File: src/rtl/if_id_skid.sv
// ---------------------------------------------------------------------------
// if_id_skid -- two-entry elastic buffer between instruction fetch and decode.
//
// Carries a DW-bit payload (PC + instruction word) under valid/ready. Sustains
// one transfer per cycle; in_ready depends only on occupancy state and rst, so
// decode back-pressure (out_ready) never reaches fetch combinationally.
//
// Ports:
//   clk        single clock, rising-edge
//   rst        synchronous, active-high reset (priority over flush)
//   flush      discard all buffered entries (branch/trap redirect)
//   in_valid   fetch presents a payload
//   in_ready   buffer accepts a payload this cycle
//   in_data    payload from fetch
//   out_valid  head entry is valid
//   out_ready  decode takes the head entry this cycle
//   out_data   head entry payload
//   count      occupancy 0..2
//
// Build option:
//   RISCX_SKID_FLUSH_EN  when defined, flush empties the buffer; when
//                        undefined the flush port is present but ignored.
// ---------------------------------------------------------------------------
module if_id_skid #(
    parameter int DW = 64
) (
    input  logic          clk,
    input  logic          rst,
    input  logic          flush,
    input  logic          in_valid,
    output logic          in_ready,
    input  logic [DW-1:0] in_data,
    output logic          out_valid,
    input  logic          out_ready,
    output logic [DW-1:0] out_data,
    output logic [1:0]    count
);

    // Occupancy doubles as the FSM state.
    typedef enum logic [1:0] {
        EMPTY = 2'd0,
        ONE   = 2'd1,
        FULL  = 2'd2
    } state_t;

    state_t        state;
    logic [DW-1:0] mem [2];
    logic          wr_ptr;
    logic          rd_ptr;
    logic          flush_eff;
    logic          push;
    logic          pop;

`ifdef RISCX_SKID_FLUSH_EN
    assign flush_eff = flush;
`else
    // Port kept for a uniform interface; masked so it has no effect.
    assign flush_eff = flush & 1'b0;
`endif

    // Outputs come from state and storage only: no in_* -> out_* path and
    // no out_ready -> in_ready path.
    assign in_ready  = (state != FULL) & ~rst;
    assign out_valid = (state != EMPTY);
    assign out_data  = mem[rd_ptr];
    assign count     = state;

    assign push = in_valid & in_ready;
    assign pop  = out_valid & out_ready;

    always_ff @(posedge clk) begin
        if (rst) begin
            state  <= EMPTY;
            wr_ptr <= 1'b0;
            rd_ptr <= 1'b0;
            mem[0] <= '0;
            mem[1] <= '0;
        end else if (flush_eff) begin
            // Drops anything offered this cycle; storage keeps stale data,
            // which is harmless since out_valid is low.
            state  <= EMPTY;
            wr_ptr <= 1'b0;
            rd_ptr <= 1'b0;
        end else begin
            if (push) begin
                mem[wr_ptr] <= in_data;
                wr_ptr      <= ~wr_ptr;
            end
            if (pop) begin
                rd_ptr <= ~rd_ptr;
            end
            case (state)
                EMPTY: if (push) state <= ONE;
                ONE: begin
                    if (push && !pop)      state <= FULL;
                    else if (pop && !push) state <= EMPTY;
                end
                FULL:    if (pop) state <= ONE;
                default: state <= EMPTY;
            endcase
        end
    end

endmodule

File: config.mk
export PLATFORM = asap7
export DESIGN_NAME = if_id_skid
export DESIGN_NICKNAME = d
export VERILOG_FILES = /design/src/rtl/if_id_skid.sv
export SDC_FILE = /design/constraint.sdc
export NUM_CORES = 1
export LEC_CHECK = 0
export BUFFER_PORTS_ARGS = -buffer_cell BUFx3_ASAP7_75t_R
export CORE_ASPECT_RATIO = 1.75
export CORE_UTILIZATION = 59
export CORNER = BC
export CTS_CLUSTER_SIZE = 24
export DETAILED_ROUTE_END_ITERATION = 8
export PLACE_DENSITY_LB_ADDON = 0.25
export SLEW_MARGIN = 5
export SYNTH_ARGS = -nofsm -noshare
export SYNTH_HDL_FRONTEND = slang
export SYNTH_SLANG_ARGS = --single-unit
File: constraint.sdc
# times in ps, capacitances in fF
create_clock -name clk -period 260 [get_ports clk]
set_clock_uncertainty 5 [all_clocks]
set_input_delay 26 -clock clk [delete_from_list [all_inputs] [get_ports clk]]
set_output_delay 26 -clock clk [all_outputs]
set_load 1 [all_outputs]
==> flow_summary.ini, run 1 <==
[global_route]
grt.overflow.total = 0
grt_busiest_layer = M3
globalRouteTotalUtil = 0.1229
first_global_vias = 6676
use_m3 = 0.2827
m2_usage = 0.2171
grt_max_degree = 83
grt_pass1_wl_um = 2918
use_m4 = 0.04303

[yosys]
synth_area_leaders = DFFHQNx1 (49%), AO32x1 (19%), OA21x2 (8.8%), NAND2x1 (7.5%), INVx1 (7.3%)
yosysMostFrequentCell = DFFHQNx1
yosysTopAreaCell = DFFHQNx1
synth_top_area_frac = 0.4935
async_flop_share = 0
yosysWarnings = 1
netlist_top_cells_count = DFFHQNx1 (133), INVx1 (131), AO32x1 (129)
netlist_area_um2 = 78.59
synth_cells = 599
ys_ff_latch = 133
syn_nets = 668
ys_types = 19
ys.flop_type = DFFHQNx1
synth-seq-area-share = 0.4935
syn_area_per_cell_um2 = 0.1312

[outcome]
outcome = finished with violations
violations = setup timing

[power]
combPwrFrac = 0.214
p_leak_nw = 71.45
p_int_mw = 1.696
vdd_ir_drop_max_v = 0.006250
power_frac_clock = 0.400
p_per_area_mw_per_mm2 = 19700
seqPwrFrac = 0.386
p_sw_frac = 0.2521
power_switching_mw = 0.5718

[routing]
wl_um = 2110
first_pass_iters = 4
drt-initial-drc-count = 258
wire_per_inst_um = 1.932
drcViolationCount = 0
ant_nets = 0
num_vias = 7326
viasPerCell = 6.709

[flow_run]
drv_cap = 0

[critical_path]
r2r-start = count[1]$_SDFFE_PP0P_
crit_chain = BUFx10 -> NAND2x2 -> OA21x2 -> BUFx3
critPathKind = reg -> out
cp.arrival_ps = 257
slowest_delay_ps = 51
cp_data_required_time_ps = 229
cp-start-kind = flip-flop
cp-end-kind = primary output
cpMaxStageDelayCell = DFFHQNx3
crit_path_max_fanout = 82

[clock_network]
cts.sinks = 133
clock_tree.root_cell = BUFx4
clk_latency_ps = 61
postCtsSetupRepairBufs = 0
cts_buffers = 17
clkSlewWorstSetupHoldPaths_ps = 11
cts.path.max_buffers = 2
cts_tree = built
h-tree-depth = 4

[timing]
slew_violations = 0
finalSetupViolations = 22
hold_viol = 0
slew_headroom = 0.4512
fmax_mhz = 3470
finalCriticalPeriod_ps = 288.2
fin_ws_ps = -28.16
min_period_over_period = 1.108
worst_pin_slew_ps = 175.6

[floorplan]
core-area_um2 = 131.5
pin_count = 137
dieHeight_um = 17.27
num_rows = 56
dieWidth_um = 10.72
dieArea_um2 = 185.2
start_util = 0.5978

[worst_hold_path]
hp-start = in_data[10]
hold_class = in -> reg

[place]
place.gp.congestion = 0.5384
portBuffers = 135
dp_hpwl_um = 1015
dp_slack_ps = 68.32
dpl_cell_area_um2 = 90.35

[finish]
fin_area_um2 = 115.1
area_delta_synth_final_pct = 46.49
insertedDiodeCount = 0
fin_util = 0.8758
drive_gt1_frac = 0.5245
nets = 1037
-- cell type report --
cell class	count	area, um2
clock buffer	24	5.132
timing repair buffer	404	31.94
tap	112	3.266
clock inverter	7	0.6415
multi-input combinational	278	29.41
sequential	133	38.81
inverter	134	5.919
fill	435	16.33
-- registers in the layout, indices dropped and copies added, names as in the netlist, named ones only --
register,count
mem,128
count,2
rd_ptr,1
wr_ptr,1
-- critical path, delay by kind of cell (launching register included) --
kind | cells | cell delay (ps)
flip-flops | 1 | 51
buffers and inverters | 2 | 41
AND/OR/NAND/NOR | 1 | 32
AO/OA/AOI/OAI | 1 | 20
-- through the flow --
stage / total power, mW / setup TNS, ps / hold WS, ps / instances
after detailed placement: 1.279 / 0 / 37.85 / 803
after CTS: 2.218 / 0 / -25.51 / 1002
after floorplan: 1.148 / 0 / 26.20 / 599
after global routing: 2.309 / -16.26 / 0.01936 / 1092
final: 2.268 / -363.1 / 1.909 / 1092
after global placement: 1.273 / 0 / 37.58 / 803
-- cells by family (layout without fill, tap and decap cells) --
family | Yosys count | count (layout) | synth area share
compound gates | 203 | 203 | 0.2876
buf+inv | 188 | 569 | 0.1338
flops | 133 | 133 | 0.4935
simple gates | 75 | 75 | 0.08516
-- cell usage in the layout, fill, tap and decap left out, drive strengths merged --
master  Yosys  layout
AND2        3       3
AND3        2       2
AO21        3       3
AO32      129     129
AOI21       1       1
BUF        54     428
DFFHQN    133     133
INV       134     141
NAND2      67      67
NOR2        1       1
NOR3        1       1
OA21       68      68
OA211       2       2
OR3         1       1
-- metal layers --
| metal | up-vias | routed length [um] | part of all wire |
|---|---|---|---|
| M7 | - | 0 | 0 |
| M4 | 133 | 258 | 0.12 |
| M3 | 697 | 1173 | 0.56 |
| M1 | 2824 | - | - |
| M5 | 0 | 116 | 0.055 |
| M2 | 3672 | 562 | 0.27 |
| M6 | 0 | 0 | 0 |
-- power by group through the flow --
stage                     clock, mW  sequential [mW]  combinational [mW]
after floorplan                   0            0.893               0.256
after global placement            0            0.895               0.378
after detailed placement          0            0.896               0.383
after CTS                     0.903            0.874               0.441
after global routing          0.932            0.877               0.501
final                         0.908            0.875               0.485
-- final timing paths --
kind         depth (start not counted)                  endpoint  slack [ps]
max                                  4              out_data[35]         -28
max reg2reg                          6  mem[0][63]$_SDFFCE_PN0P_          47
min reg2reg                          2  mem[1][23]$_SDFFCE_PN0P_          39
min                                  4  mem[0][10]$_SDFFCE_PN0P_           2
-- what timing repair did --
action,CTS,global route
endpoints found under the setup margin,0,39
resized for setup,0,5
hold buffers,168,90
endpoints found under the hold margin,133,51
No activity file was read; power rests on OpenSTA's default activity.
==> inputs of run 2 (changes only) <==
==> constraint.sdc (replaced) <==
# times in ps, capacitances in fF
create_clock -name clk -period 350 [get_ports clk]
set_clock_uncertainty 5 [all_clocks]
set_input_delay 35 -clock clk [delete_from_list [all_inputs] [get_ports clk]]
set_output_delay 35 -clock clk [all_outputs]
set_load 1 [all_outputs]
==> flow_summary.ini, run 2 (synthesis results as in run 1) <==
[clock_network]
cts.path.max_buffers = 2
clkSlewWorstSetupHoldPaths_ps = 11
h-tree-depth = 4
cts-resized-gates = 0
cts_tree = built
cts.sinks = 133
cts_buffers = 17
clk_latency_ps = 61
clock_tree.root_cell = BUFx4

[floorplan]
dieWidth_um = 10.72
start_util = 0.5978
dieHeight_um = 17.27
dieArea_um2 = 185.2
pin_count = 137
core-area_um2 = 131.5
num_rows = 56

[routing]
num_vias = 6579
wl_um = 1735
viasPerCell = 6.846
ant_nets = 0
first_pass_iters = 4
drcViolationCount = 0
drt-initial-drc-count = 229
wire_per_inst_um = 1.805

[place]
place.gp.congestion = 0.5349
dp_hpwl_um = 998.5
portBuffers = 135

[flow_run]
drv_cap = 0

[global_route]
grt_pass1_wl_um = 2794
grt.overflow.total = 0
globalRouteTotalUtil = 0.1162
first_global_vias = 6494
grt_max_degree = 67

[power]
power_frac_clock = 0.371
p_leak_nw = 63.19
seqPwrFrac = 0.425
power_switching_mw = 0.4032
p_per_area_mw_per_mm2 = 14730
p_sw_frac = 0.2627
vdd_ir_drop_max_v = 0.004870
p_total_mw = 1.535
p_int_mw = 1.132
combPwrFrac = 0.204

[finish]
area_delta_synth_final_pct = 32.60
largest_register_ffs = 128
largest-register = mem
final_common_cell = BUFx3
drive_gt1_frac = 0.4488
nets = 905
final_cell_mix = BUFx3 (138), BUFx2 (133), DFFHQNx1 (132), INVx1 (131), AO32x1 (129)
insertedDiodeCount = 0

[timing]
min_period_over_period = 0.8516
rsz0062_at_grt = no
finalSetupViolations = 0
hold_viol = 0
fmax_mhz = 3355
slew_headroom = 0.5210
finalCriticalPeriod_ps = 298.1
final.setup.tns_ps = 0
worst_pin_slew_ps = 153.3
slew_violations = 0

[outcome]
outcome = finished, final reports clean

[critical_path]
cp-start-kind = flip-flop
crit_path_max_fanout = 56
critPathKind = reg -> out
cp-end-kind = primary output
cp_data_required_time_ps = 310
cp.arrival_ps = 258

[worst_hold_path]
hold_class = in -> reg
-- run 2: power groups by stage --
stage | registers, mW | logic, mW | clock network (mW)
after global placement | 0.668 | 0.274 | 0
after CTS | 0.653 | 0.311 | 0.572
after floorplan | 0.663 | 0.190 | 0
after detailed placement | 0.669 | 0.278 | 0
final | 0.652 | 0.313 | 0.570
after global routing | 0.654 | 0.326 | 0.590
-- run 2: path summary, 6_finish.rpt --
kind / startpoint / end / slack (ps) / cells after the start
setup / recovery: flip-flop / out_data[45] / 52 / 4
hold / removal: rst / wr_ptr$_SDFFE_PP0P_ / 4 / 4
setup reg to reg: count[0]$_SDFFE_PP0P_ / mem[0][1]$_SDFFCE_PN0P_ / 121 / 4
hold reg to reg: mem[1][39]$_SDFFCE_PN0P_ / mem[1][39]$_SDFFCE_PN0P_ / 39 / 2
-- run 2: layer usage --
metal | part of all wire | GRT usage | routed length [um]
M7 | 0 | 0 | 0
M6 | 0 | 0 | 0
M5 | 0.060 | 0.04954 | 104
M4 | 0.12 | 0.03835 | 208
M3 | 0.55 | 0.2658 | 946
M2 | 0.27 | 0.2077 | 475
-- run 2: layout make-up --
class,count,area (um2)
clock buffer,22,3.980
clock inverter,10,0.8748
fill,563,27.25
inverter,134,5.919
multi-input combinational,278,29.29
sequential,133,38.81
tap,112,3.266
timing repair buffer,272,22.06
-- run 2: what timing repair did --
action | CTS | global route
hold buffers | 131 | 0
setup buffers | 0 | 0
hold endpoints to repair | 133 | 0
-- run 2: stage by stage --
step	cells	utilization	cell area, um2	worst slack [ps]	hold WS (ps)
after floorplan	599	-	78.59	188.4	35.20
after global placement	798	0.6831	89.80	131.2	38.15
after detailed placement	798	0.6831	89.80	129.3	38.56
after CTS	961	0.7927	104.2	65.68	3.258
after global routing	961	0.7927	104.2	48.44	2.603
final	961	0.7927	104.2	51.95	4.066
-- run 2: critical path, stage by stage (launching register included) --
cell and delay, ps:
DFFHQNx3 80, BUFx6f 43, NAND2x1 20, OA21x2 18
BUFx3 13
==> inputs of run 3 (changes only) <==
==> config.mk (replaced) <==
export PLATFORM = asap7
export DESIGN_NAME = if_id_skid
export DESIGN_NICKNAME = d
export VERILOG_FILES = /design/src/rtl/if_id_skid.sv
export SDC_FILE = /design/constraint.sdc
export NUM_CORES = 1
export LEC_CHECK = 0
export BUFFER_PORTS_ARGS = -buffer_cell BUFx2_ASAP7_75t_R
export CORE_ASPECT_RATIO = 1.75
export CORE_UTILIZATION = 59
export CORNER = BC
export CTS_CLUSTER_SIZE = 24
export DETAILED_ROUTE_END_ITERATION = 8
export MAX_ROUTING_LAYER = M5
export PLACE_DENSITY_LB_ADDON = 0.25
export SLEW_MARGIN = 20
export SYNTH_ARGS = -nofsm -noshare
export SYNTH_HDL_FRONTEND = slang
export SYNTH_SLANG_ARGS = --single-unit
==> flow_summary.ini, run 3 (synthesis results as in run 1) <==
[finish]
final_cell_mix = BUFx2 (266), DFFHQNx1 (132), INVx1 (131), AO32x1 (129), OA21x2 (68)
largest-register = mem
multi_input_area_um2 = 29.29
final_common_cell = BUFx2
n_fill_cell = 587
fin_util = 0.7775
drive_gt1_frac = 0.4475
seqCellArea_um2 = 38.81
largest_register_ffs = 128
nets = 904
area_delta_synth_final_pct = 30.06
insertedDiodeCount = 0

[timing]
fmax_mhz = 3175
rsz0062_at_grt = no
finalSetupViolations = 0
slew_headroom = 0.5250
final.setup.tns_ps = 0
worst_pin_slew_ps = 152.0
hold_viol = 0
min_period_over_period = 0.8998
finalCriticalPeriod_ps = 314.9
slew_violations = 0

[power]
p_int_mw = 1.120
p_leak_nw = 60.14
p_per_area_mw_per_mm2 = 14860
combPwrFrac = 0.190
p_sw_frac = 0.2624
power_switching_mw = 0.3986
vdd_ir_drop_max_v = 0.004866
power_frac_clock = 0.380
seqPwrFrac = 0.430

[floorplan]
dieArea_um2 = 185.2
dieWidth_um = 10.72
start_util = 0.5978
pin_count = 137
dieHeight_um = 17.27
num_rows = 56
core-area_um2 = 131.5

[clock_network]
cts-resized-gates = 0
cts.sinks = 133
cts_buffers = 17
postCtsSetupRepairBufs = 0
cts.path.max_buffers = 2
clock_tree.root_cell = BUFx4
clk_latency_ps = 61
cts_tree = built
clkSlewWorstSetupHoldPaths_ps = 11
h-tree-depth = 4

[worst_hold_path]
hold_class = in -> reg

[global_route]
m2_usage = 0.2030
grt_pass1_wl_um = 2685
first_global_vias = 6387
use_m4 = 0.03969
globalRouteTotalUtil = 0.1458
grt_max_degree = 71
grt_busiest_layer = M3
use_m3 = 0.2536
grt.overflow.total = 0

[routing]
num_vias = 6467
ant_nets = 0
wl_um = 1662
drt-initial-drc-count = 321
viasPerCell = 6.743
wire_per_inst_um = 1.733
drcViolationCount = 0
first_pass_iters = 4

[place]
portBuffers = 135
dp_hpwl_um = 955.6
place.gp.congestion = 0.5734

[critical_path]
cp_data_required_time_ps = 310
critPathKind = reg -> out
cp.arrival_ps = 275
crit_path_max_fanout = 58
cp-end-kind = primary output
cp-start-kind = flip-flop

[flow_run]
drv_cap = 0

[outcome]
outcome = finished, final reports clean
run 3: path summary, 6_finish.rpt:
check	startpoint	endpoint	slack, ps	depth (start not counted)
setup / recovery	flip-flop	out_data[11]	35	4
hold / removal	in_valid	count[0]$_SDFFE_PP0P_	5	3
setup reg to reg	count[1]$_SDFFE_PP0P_	mem[0][19]$_SDFFCE_PN0P_	131	4
hold reg to reg	mem[1][13]$_SDFFCE_PN0P_	mem[1][13]$_SDFFCE_PN0P_	39	2
run 3: layout make-up:
cell class                 count  area share
clock buffer                  21     0.03937
timing repair buffer         271      0.1959
clock inverter                10    0.008559
sequential                   133      0.3797
tap                          112     0.03195
inverter                     134     0.05792
multi-input combinational    278      0.2866
run 3: per-layer routing:
layer,wire (um),vias up
M1,-,2558
M2,456,3296
M3,911,510
M4,212,103
M5,81,0
M6,0,0
M7,0,-
run 3: metrics by stage:
step           power (mW)  worst slack (ps)  instance area, um2  hold WS [ps]  instances
2_1_floorplan      0.8532             188.4               78.59         35.20        599
3_3_place_gp       0.9191             120.0               87.83         38.16        798
3_5_place_dp       0.9239             121.1               87.83         38.51        798
4_1_cts             1.522             56.33               102.2         3.055        959
5_1_grt             1.554             47.74               102.2         1.817        959
6_report            1.519             35.06               102.2         4.762        959
run 3: worst max-delay path, cell delays in order, from the launching register on:
cell and delay, ps:
DFFHQNx3 81, BUFx6f 35, NAND2x1 23, OA21x2 18, BUFx2 14
run 3: repair_timing:
action | 4_1_cts | 5_1_grt
hold buffers | 130 | 0
hold endpoints to repair | 131 | 0
endpoints found under the setup margin | 0 | 0
run 3: power groups by stage:
stage	clock network [mW]	registers [mW]	logic (mW)
detailed placement	0	0.669	0.255
floorplan	0	0.663	0.190
global route	0.599	0.654	0.301
global placement	0	0.668	0.251
finish	0.578	0.652	0.289
CTS	0.582	0.653	0.287
